[src/rtl/bcd_mmss_timer_pkg.sv]
// Shared types and constants for the mm:ss BCD timer.
// Latency: n/a (types, constants and a pure helper function only).
// Backpressure: n/a.
package bcd_mmss_timer_pkg;

  typedef enum logic [1:0] {
    IDLE  = 2'd0,
    RUN   = 2'd1,
    PAUSE = 2'd2,
    DONE  = 2'd3
  } state_t;

  typedef logic [3:0] bcd_t;

  localparam bcd_t BCD_MAX_UNIT = 4'd9;
  localparam bcd_t BCD_MAX_TENS = 4'd5;

  // Preset layout is {min_t, min_u, sec_t, sec_u}; both tens digits are capped at 5.
  function automatic logic bcd_load_ok(input logic [15:0] v);
    return (v[15:12] <= BCD_MAX_TENS) && (v[11:8] <= BCD_MAX_UNIT) &&
           (v[7:4]   <= BCD_MAX_TENS) && (v[3:0]  <= BCD_MAX_UNIT);
  endfunction

endpackage

[src/rtl/bcd_mmss_timer_digit_cnt.sv]
// One BCD digit of the timer: wraps at max_val going up, at 0 going down.
// Latency: digit updates 1 cycle after clr/load/step_en; co is combinational.
// Backpressure: none; clr beats load, load beats step.
// Ports: clk, rst_n; clr, step_en, dir_down (1 = count down), max_val,
//        load, load_val in; dig (registered digit), co (carry/borrow out) out.
module bcd_digit_cnt
  import bcd_mmss_timer_pkg::*;
(
  input  logic clk,
  input  logic rst_n,
  input  logic clr,
  input  logic step_en,
  input  logic dir_down,
  input  bcd_t max_val,
  input  logic load,
  input  bcd_t load_val,
  output bcd_t dig,
  output logic co
);

  // Combinational so a step ripples through all four digits in one cycle.
  assign co = step_en && (dir_down ? (dig == 4'd0) : (dig == max_val));

  always_ff @(posedge clk or negedge rst_n) begin
    if (!rst_n) begin
      dig <= 4'd0;
    end else if (clr) begin
      dig <= 4'd0;
    end else if (load) begin
      dig <= load_val;
    end else if (step_en) begin
      if (dir_down) dig <= (dig == 4'd0) ? max_val : dig - 4'd1;
      else          dig <= (dig == max_val) ? 4'd0 : dig + 4'd1;
    end
  end

endmodule

[src/rtl/bcd_mmss_timer.sv]
// mm:ss stopwatch / countdown timer driving four BCD digit codes.
// Latency: outputs registered, 1 cycle after the sampled event (3 with BCD_MMSS_TIMER_SYNC_EN).
// Backpressure: none; buttons are levels, rising edges act once, load acts each cycle high.
// Ports: clk, rst_n; btn_ss_i, btn_clr_i, mode_down_i, load_i, load_val_i[15:0] in;
//        dig0_o..dig3_o (sec_u, sec_t, min_u, min_t), running_o, done_o,
//        wrap_o, load_err_o out.
// Build option: define BCD_MMSS_TIMER_SYNC_EN to put a 2-flop synchronizer on
//        btn_ss_i, btn_clr_i and load_i.
module bcd_mmss_timer
  import bcd_mmss_timer_pkg::*;
#(
  parameter int TICK_DIV = 50000000,
  parameter int CNT_W    = 26
) (
  input  logic        clk,
  input  logic        rst_n,
  input  logic        btn_ss_i,
  input  logic        btn_clr_i,
  input  logic        mode_down_i,
  input  logic        load_i,
  input  logic [15:0] load_val_i,
  output logic [3:0]  dig0_o,
  output logic [3:0]  dig1_o,
  output logic [3:0]  dig2_o,
  output logic [3:0]  dig3_o,
  output logic        running_o,
  output logic        done_o,
  output logic        wrap_o,
  output logic        load_err_o
);

  localparam logic [CNT_W-1:0] PRE_LAST = CNT_W'(TICK_DIV - 1);

  logic ss_in, clr_in, load_in;

`ifdef BCD_MMSS_TIMER_SYNC_EN
  logic [1:0] ss_sync, clr_sync, load_sync;
  always_ff @(posedge clk or negedge rst_n) begin
    if (!rst_n) begin
      ss_sync   <= 2'b00;
      clr_sync  <= 2'b00;
      load_sync <= 2'b00;
    end else begin
      ss_sync   <= {ss_sync[0], btn_ss_i};
      clr_sync  <= {clr_sync[0], btn_clr_i};
      load_sync <= {load_sync[0], load_i};
    end
  end
  assign ss_in   = ss_sync[1];
  assign clr_in  = clr_sync[1];
  assign load_in = load_sync[1];
`else
  assign ss_in   = btn_ss_i;
  assign clr_in  = btn_clr_i;
  assign load_in = load_i;
`endif

  state_t           state;
  logic [CNT_W-1:0] presc;
  logic             mode_down_q;
  logic             ss_prev, clr_prev;
  bcd_t             d0, d1, d2, d3;
  logic             c0, c1, c2, c3;

  logic ss_ev, clr_ev, tick, step, load_take, load_apply, all_zero, at_one;

  assign ss_ev  = ss_in  & ~ss_prev;
  assign clr_ev = clr_in & ~clr_prev;

  // An ss edge in RUN freezes the prescaler where it is, so no step is taken that cycle.
  assign tick = (state == RUN) && !clr_ev && !ss_ev && (presc == PRE_LAST);

  assign all_zero = ({d3, d2, d1, d0} == 16'h0000);
  assign at_one   = ({d3, d2, d1, d0} == 16'h0001);

  // Counting down from 00:00 must not underflow; the tick only moves the FSM to DONE.
  assign step = tick && !(mode_down_q && all_zero);

  assign load_take  = load_in && ((state == IDLE) || (state == PAUSE)) && !clr_ev;
  assign load_apply = load_take && bcd_load_ok(load_val_i);

  bcd_digit_cnt u_sec_u (
    .clk(clk), .rst_n(rst_n), .clr(clr_ev), .step_en(step), .dir_down(mode_down_q),
    .max_val(BCD_MAX_UNIT), .load(load_apply), .load_val(load_val_i[3:0]), .dig(d0), .co(c0)
  );
  bcd_digit_cnt u_sec_t (
    .clk(clk), .rst_n(rst_n), .clr(clr_ev), .step_en(c0), .dir_down(mode_down_q),
    .max_val(BCD_MAX_TENS), .load(load_apply), .load_val(load_val_i[7:4]), .dig(d1), .co(c1)
  );
  bcd_digit_cnt u_min_u (
    .clk(clk), .rst_n(rst_n), .clr(clr_ev), .step_en(c1), .dir_down(mode_down_q),
    .max_val(BCD_MAX_UNIT), .load(load_apply), .load_val(load_val_i[11:8]), .dig(d2), .co(c2)
  );
  bcd_digit_cnt u_min_t (
    .clk(clk), .rst_n(rst_n), .clr(clr_ev), .step_en(c2), .dir_down(mode_down_q),
    .max_val(BCD_MAX_TENS), .load(load_apply), .load_val(load_val_i[15:12]), .dig(d3), .co(c3)
  );

  assign dig0_o = d0;
  assign dig1_o = d1;
  assign dig2_o = d2;
  assign dig3_o = d3;

  always_ff @(posedge clk or negedge rst_n) begin
    if (!rst_n) begin
      state       <= IDLE;
      presc       <= '0;
      mode_down_q <= 1'b0;
      ss_prev     <= 1'b0;
      clr_prev    <= 1'b0;
      running_o   <= 1'b0;
      done_o      <= 1'b0;
      wrap_o      <= 1'b0;
      load_err_o  <= 1'b0;
    end else begin
      ss_prev    <= ss_in;
      clr_prev   <= clr_in;
      load_err_o <= load_take && !load_apply;
      // Top-digit carry in up mode is exactly the 59:59 -> 00:00 rollover.
      wrap_o     <= c3 && !mode_down_q;
      if (state == IDLE) mode_down_q <= mode_down_i;

      if (clr_ev) begin
        state     <= IDLE;
        presc     <= '0;
        running_o <= 1'b0;
        done_o    <= 1'b0;
      end else begin
        case (state)
          IDLE: begin
            if (ss_ev) begin
              state     <= RUN;
              presc     <= '0;
              running_o <= 1'b1;
            end
          end
          RUN: begin
            if (ss_ev) begin
              state     <= PAUSE;
              running_o <= 1'b0;
            end else if (presc == PRE_LAST) begin
              presc <= '0;
              if (mode_down_q && (all_zero || at_one)) begin
                state     <= DONE;
                running_o <= 1'b0;
                done_o    <= 1'b1;
              end
            end else begin
              presc <= presc + 1'b1;
            end
          end
          PAUSE: begin
            if (ss_ev) begin
              state     <= RUN;
              running_o <= 1'b1;
            end
          end
          default: ; // DONE waits for a clear
        endcase
      end
    end
  end

endmodule

[config.mk]
export PLATFORM = asap7
export DESIGN_NAME = bcd_mmss_timer
export DESIGN_NICKNAME = d
export VERILOG_FILES = /design/src/rtl/bcd_mmss_timer_pkg.sv /design/src/rtl/bcd_mmss_timer_digit_cnt.sv /design/src/rtl/bcd_mmss_timer.sv
export SDC_FILE = /design/constraint.sdc
export NUM_CORES = 1
export LEC_CHECK = 0
export ABC_AREA = 1
export BUFFER_PORTS_ARGS = -buffer_cell BUFx3_ASAP7_75t_R
export CORE_UTILIZATION = 65
export CORNER = TC
export CTS_BUF_LIST = BUFx8_ASAP7_75t_R
export DETAILED_ROUTE_END_ITERATION = 10
export GPL_ROUTABILITY_DRIVEN = 0
export GPL_TIMING_DRIVEN = 0
export PLACE_DENSITY = 0.88
export SKIP_CTS_REPAIR_TIMING = 1
export SYNTH_ARGS = -nofsm -noshare
export SYNTH_HDL_FRONTEND = slang
export SYNTH_SLANG_ARGS = --single-unit
[constraint.sdc]
# times in ps, capacitances in fF
create_clock -name clk -period 980 [get_ports clk]
set_clock_uncertainty 5 [all_clocks]
set_input_delay 0 -clock clk [delete_from_list [all_inputs] [get_ports clk]]
set_output_delay 0 -clock clk [all_outputs]
set_load 0.5 [all_outputs]
==> summary.txt, run 1 <==
Detailed routing
  – Total number of vias: 4248
  – M4 WL: 101 um
  – Initial DRC count: 50
  – DRT Pass-1 Iters: 3
  – Wirelength, routed: 1.09 mm
  – M3 WL: 593 um
  – Via density: 6.41
  – M2 wire length: 361 um
  – Post-route ant nets: 0
  – Routed len/inst: 1.64 um
  – DR DRC count: 0

Timing
  – Max Slew Vio Count: 0
  – Post-route minimum period: 345 ps
  – RSZ-0062 raised after global routing: no
  – Period utilization: 0.352
  – PnR worst setup slack: 635 ps
  – Fmax: 2900 MHz
  – Worst Max-Slew Pin Slew: 231 ps
  – Final setup viols: 0
  – Rel. slew slack: 0.277
  – Setup TNS: 0 ps
  – Hold Violations, Final: 0

Floorplan
  – # rows: 34
  – Die Width: 11.4 um
  – Initial Util: 0.669
  – Die ar.: 129 um^2
  – Core area: 85.3 um^2
  – Die height: 11.4 um
  – # IOs: 42

Synth
  – Simple logic cell fraction of the synthesized area: 0.353
  – Ys flop type: DFFASRHQNx1
  – Post-synthesis compound-gate area fraction: 0.208
  – Largest family of logic cells by synthesized area: simple AND/OR/NAND/NOR gates
  – Synth area leaders: DFFASRHQNx1 (34%), NAND2x1 (11%), NOR2x1 (8.4%)
  – Yosys warning count: 1
  – Syn_area_per_cell: 0.124 um^2
  – Cell count after synthesis: 459
  – Synthesized-area fraction occupied by xor and xnor cells: 0.0281
  – Post-synthesis adder-cell area fraction: 0
  – Yosys reg bits: 51
  – Synth async-reset ratio: 1.00
  – Distinct cell type count after synthesis: 35
  – Netlist Area Pre-Place: 57.0 um^2
  – Yosys top cell by area: DFFASRHQNx1
  – Post-synthesis sequential area ratio: 0.339
  – Area share of the largest cell type after synthesis: 0.339

Power and ir drop
  – Sequential share of power: 0.262
  – Overall Power: 0.000247 W
  – Clock share of power: 0.164
  – Pleak: 50.7 nW
  – Internal power: 0.000134 W
  – Switching share of total power: 0.459
  – Pwr dens: 3600 nW/um^2
  – Switching Power: 0.000113 W
  – Combinational fraction of design power: 0.573
  – Worst VDD drop: 1.37 mV

Critical path
  – R2R Path Start: clr_prev
  – Worst-path cell chain: NAND2x2 -> AND3x1 -> AND3x2 -> NAND2x2 -> NAND2x2 -> INVx3 -> AND2x4 -> NAND2x1 -> OA21x2
  – Most frequent CP cell: NAND2x2
  – Worst-path maximum fanout: 10
  – Buf+Inv Stages, Crit Path: 1
  – CP endpoint kind: flop
  – Critical Path RT: 1008 ps
  – Startpoint type of the worst setup path: flop
  – WS Path Type: flop to flop
  – Critical Path Slowest Stage Cell: DFFASRHQNx1
  – FF-to-FF End: u_sec_t.dig[2]
  – Critical path's largest stage delay: 69 ps
  – R2R depth: 9
  – Reg2Reg Setup Slack: 635 ps
  – WP data arrival: 373 ps
  – Family with the most delay on the worst path: simple AND/OR/NAND/NOR gates

Place
  – Dpl cells: 618
  – Dpl ws: 638 ps
  – HPWL after DPL: 832 um
  – Placement Cell Area: 64.8 um^2
  – IO buf count: 41

Global route
  – Pin count of the biggest net entering global routing: 52
  – Vias in the first global route: 4011
  – Tot GR Track Use: 0.106
  – First-pass GRT wire length: 1.77 mm
  – GRT overflow: 0

Clock network
  – CTS tree: built
  – Worst skew pair latency: 51 ps
  – H-tree depth: 2
  – CTS Buf Count: 5
  – CTS Root Cell: BUFx8
  – CTS sink count: 51
  – Clk slew on worst S/H paths: 23 ps
  – CTS max path bufs: 2

Cells and area
  – Design area: 68.6 um^2
  – Share of layout cells above drive strength 1: 0.282
  – Post-route insts no fill: 663
  – ANT cells: 0
  – Final #Nets: 616
  – P&R area growth vs syn: 20.3%

Min path
  – Worst Hold End: u_min_u.dig[1]
  – Hold Crit Depth: 5
  – Hold/Removal Path Class: input port to flop
  – Hold_sp: load_val_i[9]

Status
  – Outcome: finished clean

Job
  – Max_cap viols: 0
[stage by stage]
stage          hold WS [ps]  utilization
2_1_floorplan         -26.2            -
3_3_place_gp          0.594        0.760
3_5_place_dp           1.00        0.760
4_1_cts               -55.6        0.773
5_1_grt               0.183        0.805
6_report              0.476        0.805
[flip-flops by register name, indices dropped and copies added, names as in the netlist, 2 cells and up]
signal       flops
presc           26
state            2
u_min_t.dig      4
u_min_u.dig      4
u_sec_t.dig      4
u_sec_u.dig      4
[worst min-delay path: stages]
cell     delay, ps
BUFx2           15
BUFx3           17
BUFx2           18
AOI22x1         11
OAI21x1          9
[synthesized netlist by cell type (all sizes together), types with 4 or more instances]
| library cell | number |
|---|---|
| NAND2 | 78 |
| INV | 70 |
| NOR2 | 57 |
| DFFASRHQN | 51 |
| OAI21 | 38 |
| AND3 | 29 |
| AND2 | 25 |
| AO21 | 22 |
| OA21 | 12 |
| OAI22 | 10 |
| AOI21 | 9 |
| BUF | 9 |
| XOR2 | 9 |
| OR3 | 7 |
| NAND3 | 6 |
| AOI211 | 5 |
| OR2 | 5 |
| AND4 | 4 |
| OA211 | 4 |
[cell families after synthesis]
group,Yosys count
buf+inv,79
xor+xnor,10
other cells,1
flops,51
compound gates,103
simple gates,215
[worst max-delay path by stage]
| stage | slack [ps] | to | cells after the start | startpoint |
|---|---|---|---|---|
| 6_report | 635 | u_sec_t.dig[2] | 9 | clr_prev |
| 5_1_grt | 624 | u_min_u.dig[1] | 10 | u_sec_u.dig[1] |
| 4_1_cts | 640 | u_min_u.dig[0] | 10 | u_sec_u.dig[1] |
| 3_5_place_dp | 638 | u_min_u.dig[0] | 10 | u_sec_u.dig[1] |
| 3_3_place_gp | 642 | u_min_u.dig[0] | 10 | u_sec_u.dig[1] |
| 2_1_floorplan | 660 | u_min_u.dig[0] | 10 | u_sec_u.dig[1] |
[cells in the final DEF, fill, tap and decap left out, types with 7 or more instances in the layout]
| cell | n |
|---|---|
| AOI21x1 | 9 |
| OAI21x1 | 38 |
| NOR2x1 | 55 |
| BUFx2 | 40 |
| OAI22x1 | 10 |
| INVx1 | 62 |
| AO21x1 | 22 |
| AND2x2 | 24 |
| TIEHIx1 | 51 |
| XOR2x2 | 9 |
| OR3x1 | 7 |
| AND3x1 | 28 |
| OA21x2 | 12 |
| INVx2 | 8 |
| NAND2x1 | 73 |
| BUFx3 | 44 |
| DFFASRHQNx1 | 51 |
[cell type report]
type	instances	area, um^2
multi-input combinational	328	33.6
sequential	51	19.3
fill	434	16.7
timing repair buffer	78	6.28
inverter	70	3.19
tie	51	2.23
tap	68	1.98
buffer	9	0.889
clock buffer	5	0.875
clock inverter	3	0.233
[layer usage]
layer,track usage,share of wire
M6,0,0
M2,0.221,0.33
M7,0,0
M5,0.0258,0.029
M3,0.242,0.54
M4,0.0214,0.093
[power by group through the flow]
stage	Clock, W	Sequential (W)	Combinational (W)
detailed placement	0	0.0000660	0.000137
global route	0.0000428	0.0000655	0.000148
CTS	0.0000410	0.0000648	0.000138
finish	0.0000406	0.0000648	0.000142
floorplan	0	0.0000647	0.000114
global placement	0	0.0000658	0.000136
(Power assumes the default switching activity.)
==> inputs of run 2 (changes only) <==
--- a/config.mk
+++ b/config.mk
@@ -7,13 +7,13 @@
 export LEC_CHECK = 0
 export ABC_AREA = 1
 export BUFFER_PORTS_ARGS = -buffer_cell BUFx3_ASAP7_75t_R
-export CORE_UTILIZATION = 65
+export CORE_UTILIZATION = 62
 export CORNER = TC
 export CTS_BUF_LIST = BUFx8_ASAP7_75t_R
 export DETAILED_ROUTE_END_ITERATION = 10
 export GPL_ROUTABILITY_DRIVEN = 0
 export GPL_TIMING_DRIVEN = 0
-export PLACE_DENSITY = 0.88
+export PLACE_DENSITY = 0.84
 export SKIP_CTS_REPAIR_TIMING = 1
 export SYNTH_ARGS = -nofsm -noshare
 export SYNTH_HDL_FRONTEND = slang
==> constraint.sdc (replaced) <==
# times in ps, capacitances in fF
create_clock -name clk -period 350 [get_ports clk]
set_clock_uncertainty 5 [all_clocks]
set_input_delay 0 -clock clk [delete_from_list [all_inputs] [get_ports clk]]
set_output_delay 0 -clock clk [all_outputs]
set_load 0.5 [all_outputs]
==> summary.txt, run 2 (synthesis gave the netlist of run 1 again) <==
Critical path
  – Critical Path RT: 377 ps (was 1008 ps)
  – Most frequent CP cell: NOR2x2 (was NAND2x2)
  – WS Path Type: flop to flop (unchanged)
  – Family with the most delay on the worst path: simple AND/OR/NAND/NOR gates (unchanged)
  – Worst-path cell chain: NOR2x1 -> AND2x2 -> NAND2x2 -> NOR3x1 -> NAND3x2 -> NOR2x2 -> NOR2x2 -> NAND2x1 -> OAI21x1 (was NAND2x2 -> AND3x1 -> AND3x2 -> NAND2x2 -> NAND2x2 -> INVx3 -> AND2x4 -> NAND2x1 -> OA21x2)
  – CP endpoint kind: flop (unchanged)
  – Startpoint type of the worst setup path: flop (unchanged)
  – Buf+Inv Stages, Crit Path: 0 (was 1)
  – R2R Path Start: state[0] (was clr_prev)
  – WP data arrival: 367 ps (was 373 ps)
  – Crit path launch: state[0] (was clr_prev)
  – Worst-path maximum fanout: 8 (was 10)
  – Critical path depth: 9 (unchanged)
  – Reg2Reg Setup Slack: 10 ps (was 635 ps)
  – R2R depth: 9 (unchanged)
  – Critical path's largest stage delay: 76 ps (was 69 ps)
  – Critical Path Slowest Stage Cell: DFFASRHQNx1 (unchanged)
  – FF-to-FF End: u_min_u.dig[0] (was u_sec_t.dig[2])

Timing
  – Worst Max-Slew Pin Slew: 238 ps (was 231 ps)
  – Final setup viols: 0 (unchanged)
  – Max Slew Vio Count: 0 (unchanged)
  – Setup TNS: 0 ps (unchanged)
  – Rel. slew slack: 0.256 (was 0.277)
  – Period utilization: 0.971 (was 0.352)
  – Fmax: 2940 MHz (was 2900 MHz)
  – Post-route minimum period: 340 ps (was 345 ps)
  – Hold Violations, Final: 0 (unchanged)

Min path
  – Hold Crit Depth: 5 (unchanged)
  – Hold/Removal Path Class: input port to flop (unchanged)
  – Worst Hold End: u_min_u.dig[1] (unchanged)
  – Hold_sp: load_val_i[9] (unchanged)

Detailed routing
  – Via density: 6.38 (was 6.41)
  – Wirelength, routed: 1.10 mm (was 1.09 mm)
  – DRT Pass-1 Iters: 3 (unchanged)
  – M2 wire length: 359 um (was 361 um)
  – Initial DRC count: 93 (was 50)
  – Total number of vias: 4268 (was 4248)
  – Routed len/inst: 1.65 um (was 1.64 um)
  – M4 WL: 99 um (was 101 um)
  – DR DRC count: 0 (unchanged)
  – M3 WL: 619 um (was 593 um)
  – Post-route ant nets: 0 (unchanged)

Floorplan
  – Die height: 11.6 um (was 11.4 um)
  – Core area: 90.3 um^2 (was 85.3 um^2)
  – # rows: 35 (was 34)
  – Die Width: 11.6 um (was 11.4 um)
  – Initial Util: 0.631 (was 0.669)
  – # IOs: 42 (unchanged)
  – Die ar.: 134 um^2 (was 129 um^2)

Cells and area
  – Biggest register: presc (unchanged)
  – Design area: 69.0 um^2 (was 68.6 um^2)
  – Post-route insts no fill: 669 (was 663)
  – P&R area growth vs syn: 20.9% (was 20.3%)
  – ANT cells: 0 (unchanged)
  – Max FFs per register: 26 (unchanged)
  – Commonest cells after routing, fill and taps aside: NAND2x1 (73), INVx1 (63), NOR2x1 (55), DFFASRHQNx1 (51), TIEHIx1 (51) (was NAND2x1 (73), INVx1 (62), NOR2x1 (55), DFFASRHQNx1 (51), TIEHIx1 (51))
  – Final #Nets: 620 (was 616)
  – Leading cell type in the layout, fill and taps excluded: NAND2x1 (unchanged)
  – Share of layout cells above drive strength 1: 0.285 (was 0.282)

Place
  – IO buf count: 41 (unchanged)
  – Placement Cell Area: 64.9 um^2 (was 64.8 um^2)
  – HPWL after DPL: 836 um (was 832 um)
  – Dpl cells: 620 (was 618)

Power and ir drop
  – Overall Power: 0.000688 W (was 0.000247 W)
  – Worst VDD drop: 3.84 mV (was 1.37 mV)
  – Pwr dens: 9980 nW/um^2 (was 3600 nW/um^2)
  – Pleak: 51.4 nW (was 50.7 nW)

Job
  – Max_cap viols: 0 (unchanged)

Clock network
  – Clk slew on worst S/H paths: 19 ps (was 23 ps)
  – CTS max path bufs: 2 (unchanged)
  – H-tree depth: 2 (unchanged)
  – CTS Root Cell: BUFx8 (unchanged)
  – CTS tree: built (unchanged)
  – Worst skew pair latency: 50 ps (was 51 ps)
  – CTS sink count: 51 (unchanged)
  – CTS Buf Count: 5 (unchanged)

Global route
  – Pin count of the biggest net entering global routing: 52 (unchanged)
  – GRT overflow: 0 (unchanged)
  – Vias in the first global route: 3991 (was 4011)
  – Tot GR Track Use: 0.0989 (was 0.106)
  – First-pass GRT wire length: 1.76 mm (was 1.77 mm)

Status
  – Outcome: finished clean (unchanged)
run 2: cell count changes in the layout (fill, tap and decap cells not counted), sizes merged:
cell and delta:
BUF +4
run 2: worst register-to-register path, stage delays in order, from the launching register on:
cell and delay [ps]:
DFFASRHQNx1 76, NOR2x1 32, AND2x2 35, NAND2x2 22, NOR3x1 35, NAND3x2 33, NOR2x2 23, NOR2x2 32
NAND2x1 20, OAI21x1 11
run 2: metrics by stage:
stage	util	setup WS, ps	hold WS [ps]
after floorplan	-	30.5	-26.2
after global placement	0.718	13.0	0.601
after detailed placement	0.718	8.58	0.822
after CTS	0.730	11.3	-55.2
after global routing	0.764	-0.105	1.04
final	0.764	10.2	0.954
run 2: worst max path at each step:
stage                     end  slack [ps]
4_1_cts        u_min_u.dig[0]          11
6_report       u_min_u.dig[0]          10
5_1_grt        u_min_u.dig[0]        -0.1
3_5_place_dp   u_min_u.dig[0]           9
2_1_floorplan  u_min_u.dig[0]          30
3_3_place_gp   u_min_u.dig[0]          13
run 2: metal layers:
| layer | vias up | track usage | part of all wire |
|---|---|---|---|
| M6 | 0 | 0 | 0 |
| M3 | 231 | 0.231 | 0.56 |
| M7 | - | 0 | 0 |
| M1 | 1704 | - | - |
| M5 | 0 | 0.0209 | 0.024 |
| M4 | 31 | 0.0166 | 0.090 |
| M2 | 2302 | 0.207 | 0.33 |
run 2: power breakdown:
part	switching, W	leakage [nW]	internal [W]
Sequential	0.0000288	7.68	0.000153
Clock	0.0000589	1.37	0.0000517
Combinational	0.000227	42.4	0.000170
run 2: area by class of cell:
class	count	area, um^2
Clock inverter	3	0.190
Multi-Input combinational cell	328	33.6
Sequential cell	51	19.3
Clock buffer	5	0.875
Fill cell	499	21.4
Tie cell	51	2.23
Buffer	9	0.889
Inverter	70	3.19
Timing Repair Buffer	82	6.63
Tap cell	70	2.04
==> inputs of run 3 (changes only) <==
--- a/config.mk
+++ b/config.mk
@@ -17,4 +17,6 @@
 export SKIP_CTS_REPAIR_TIMING = 1
 export SYNTH_ARGS = -nofsm -noshare
 export SYNTH_HDL_FRONTEND = slang
+export SYNTH_HIERARCHICAL = 1
+export SYNTH_MINIMUM_KEEP_SIZE = 0
 export SYNTH_SLANG_ARGS = --single-unit
==> summary.txt, run 3 <==
Clock network
  – Clk slew on worst S/H paths: 20 ps (was 19 ps)
  – CTS Buf Count: 5 (unchanged)
  – CTS max path bufs: 2 (unchanged)
  – H-tree depth: 2 (unchanged)
  – CTS Root Cell: BUFx8 (unchanged)
  – CTS tree: built (unchanged)
  – Worst skew pair latency: 52 ps (was 50 ps)
  – CTS sink count: 51 (unchanged)

Synth
  – Commonest cells in the netlist: INVx1 (86), NAND2x1 (82), NOR2x1 (66) (was NAND2x1 (73), INVx1 (62), NOR2x1 (55))
  – Area share of the largest cell type after synthesis: 0.275 (was 0.339)
  – Synth async-reset ratio: 1.00 (unchanged)
  – Yosys reg bits: 51 (unchanged)
  – Yosys warning count: 36 (was 1)
  – Distinct cell type count after synthesis: 31 (was 35)
  – Post-synthesis sequential area ratio: 0.275 (was 0.339)
  – Yosys top cell by area: DFFASRHQNx1 (unchanged)
  – Syn_area_per_cell: 0.120 um^2 (was 0.124 um^2)
  – Cell count after synthesis: 588 (was 459)
  – Ys flop type: DFFASRHQNx1 (unchanged)
  – Netlist Area Pre-Place: 70.4 um^2 (was 57.0 um^2)
  – Most frequent cell after synthesis: INVx1 (was NAND2x1)
  – Synth area leaders: DFFASRHQNx1 (27%), NAND2x1 (10%), OAI21x1 (9.0%) (was DFFASRHQNx1 (34%), NAND2x1 (11%), NOR2x1 (8.4%))

Detailed routing
  – M2 wire length: 475 um (was 359 um)
  – Routed len/inst: 1.60 um (was 1.65 um)
  – Via density: 6.05 (was 6.38)
  – Wirelength, routed: 1.39 mm (was 1.10 mm)
  – DR DRC count: 0 (unchanged)
  – Initial DRC count: 109 (was 93)
  – Highest routed layer: M5 (unchanged)
  – Total number of vias: 5273 (was 4268)
  – M3 WL: 811 um (was 619 um)
  – M4 WL: 80 um (was 99 um)
  – Post-route ant nets: 0 (unchanged)
  – DRT Pass-1 Iters: 3 (unchanged)

Cells and area
  – ANT cells: 0 (unchanged)
  – P&R area growth vs syn: 25.4% (was 20.9%)
  – Commonest cells after routing, fill and taps aside: INVx1 (80), NAND2x1 (78), BUFx3 (77), TIEHIx1 (67), NOR2x1 (65) (was NAND2x1 (73), INVx1 (63), NOR2x1 (55), DFFASRHQNx1 (51), TIEHIx1 (51))
  – Share of layout cells above drive strength 1: 0.343 (was 0.285)
  – Final #Nets: 815 (was 620)
  – Biggest register: presc (unchanged)
  – Leading cell type in the layout, fill and taps excluded: INVx1 (was NAND2x1)
  – Max FFs per register: 26 (unchanged)

Global route
  – First-pass GRT wire length: 2.10 mm (was 1.76 mm)
  – Vias in the first global route: 4749 (was 3991)
  – Tot GR Track Use: 0.0972 (was 0.0989)
  – Pin count of the biggest net entering global routing: 52 (unchanged)
  – GRT overflow: 0 (unchanged)

Status
  – Failing checks: hold timing, setup timing
  – Outcome: finished with violations (was finished clean)

Min path
  – Hold Crit Depth: 5 (unchanged)
  – Hold/Removal Path Class: input port to flop (unchanged)

Critical path
  – WS Path Type: flop to flop (unchanged)
  – Critical path depth: 14 (was 9)
  – WP data arrival: 397 ps (was 367 ps)
  – Critical Path RT: 378 ps (was 377 ps)
  – CP endpoint kind: flop (unchanged)
  – Critical path's largest stage delay: 72 ps (was 76 ps)
  – Worst-path maximum fanout: 4 (was 8)
  – Worst-path cell chain: NOR2x1 -> AND2x4 -> NAND2x2 -> NOR2x2 -> INVx2 -> NOR2x1 -> OA211x2 -> AND2x4 -> AND2x4 -> AND2x4 -> INVx3 -> AND3x4 -> NAND2x2 -> OAI21x1 (was NOR2x1 -> AND2x2 -> NAND2x2 -> NOR3x1 -> NAND3x2 -> NOR2x2 -> NOR2x2 -> NAND2x1 -> OAI21x1)
  – Buf+Inv Stages, Crit Path: 2 (was 0)
  – Critical Path Slowest Stage Cell: DFFASRHQNx1 (unchanged)
  – R2R depth: 14 (was 9)
  – Family with the most delay on the worst path: simple AND/OR/NAND/NOR gates (unchanged)
  – Startpoint type of the worst setup path: flop (unchanged)
  – Most frequent CP cell: AND2x4 (was NOR2x2)

Timing
  – Hold slack: -1.40 ps (was 0.954 ps)
  – Setup TNS: -96.4 ps (was 0 ps)
  – RSZ-0062 raised after global routing: yes
  – Final setup viols: 8 (was 0)
  – Fmax: 2710 MHz (was 2940 MHz)
  – Worst Max-Slew Pin Slew: 234 ps (was 238 ps)
  – Hold Violations, Final: 2 (was 0)
  – Period utilization: 1.05 (was 0.971)
  – Rel. slew slack: 0.269 (was 0.256)
  – Max Slew Vio Count: 0 (unchanged)
  – PnR worst setup slack: -18.9 ps (was 10.2 ps)
  – Post-route minimum period: 369 ps (was 340 ps)

Floorplan
  – # IOs: 42 (unchanged)
  – Core area: 111 um^2 (was 90.3 um^2)
  – Die ar.: 160 um^2 (was 134 um^2)
  – Die height: 12.7 um (was 11.6 um)
  – # rows: 39 (was 35)
  – Initial Util: 0.631 (about the same)
  – Die Width: 12.7 um (was 11.6 um)

Place
  – IO buf count: 41 (unchanged)
  – Dpl ws: -36.5 ps (was 8.58 ps)
  – HPWL after DPL: 1.01 mm (was 836 um)

Power and ir drop
  – Pwr dens: 6600 nW/um^2 (was 9980 nW/um^2)
  – Overall Power: 0.000583 W (was 0.000688 W)
  – Pleak: 76.2 nW (was 51.4 nW)
  – Worst VDD drop: 3.45 mV (was 3.84 mV)

Job
  – Max_cap viols: 0 (unchanged)
## run 3: layer usage
| metal | up-vias | global-route usage |
|---|---|---|
| M7 | - | 0 |
| M6 | 0 | 0 |
| M5 | 0 | 0.0175 |
| M4 | 33 | 0.0150 |
| M3 | 213 | 0.234 |
| M2 | 2877 | 0.200 |
| M1 | 2150 | - |
## run 3: worst reg2reg max path, stage delays in order, from the launching register on
cell         delay, ps
DFFASRHQNx1         72
NOR2x1              25
AND2x4              27
NAND2x2             17
NOR2x2              14
INVx2               14
NOR2x1              15
OA211x2             39
AND2x4              21
AND2x4              20
AND2x4              21
INVx3                8
AND3x4              36
NAND2x2             12
OAI21x1              8
## run 3: worst paths after layout
path,start,endpoint,slack [ps]
setup / recovery,presc[14],u_min_t/dig[1],-19
hold reg to reg,done_o,done_o,54
hold / removal,load_val_i[10],u_min_u/dig[2],-1
setup reg to reg,presc[14],u_min_t/dig[1],-19
min in group asynchronous,rst_n,presc[22],17
max in group asynchronous,rst_n,u_min_t/dig[0],275
## run 3: area by class of cell
cell class                      instances  area (um^2)
Clock inverter                          3        0.233
Timing Repair Buffer                  120         9.94
Inverter                              108         5.28
Tap cell                               78         2.27
Tie cell                               83         3.63
Sequential cell                        51         19.3
Fill cell                             530         23.2
Multi-Input combinational cell        416         45.7
Buffer                                  8         1.02
Clock buffer                            5        0.875
## run 3: cell families (layout without fill, tap and decap cells)
kind of cell    Yosys count  after routing  share of synthesized area
flops                    51             51                      0.275
buf+inv                 116            244                     0.0881
other cells               6             83                    0.00373
xor+xnor                 29             29                     0.0669
compound gates          123            123                      0.193
simple gates            263            264                      0.373
## run 3: where the power goes
| part | total [W] | leakage [nW] | switching [W] | internal, W |
|---|---|---|---|---|
| Sequential | 0.000142 | 7.43 | 0.0000163 | 0.000126 |
| Combinational | 0.000326 | 67.3 | 0.000199 | 0.000126 |
| Clock | 0.000115 | 1.45 | 0.0000623 | 0.0000527 |
## run 3: through the flow
step           std cells  instance area [um^2]   util  hold slack, ps
6_report             872                  88.3  0.792           -1.40
5_1_grt              872                  88.3  0.792          -0.252
4_1_cts              792                  81.6  0.732           -56.4
3_5_place_dp         784                  80.5  0.722           0.740
3_3_place_gp         784                  80.5  0.722           0.410
2_1_floorplan        665                  74.6      -           -26.2
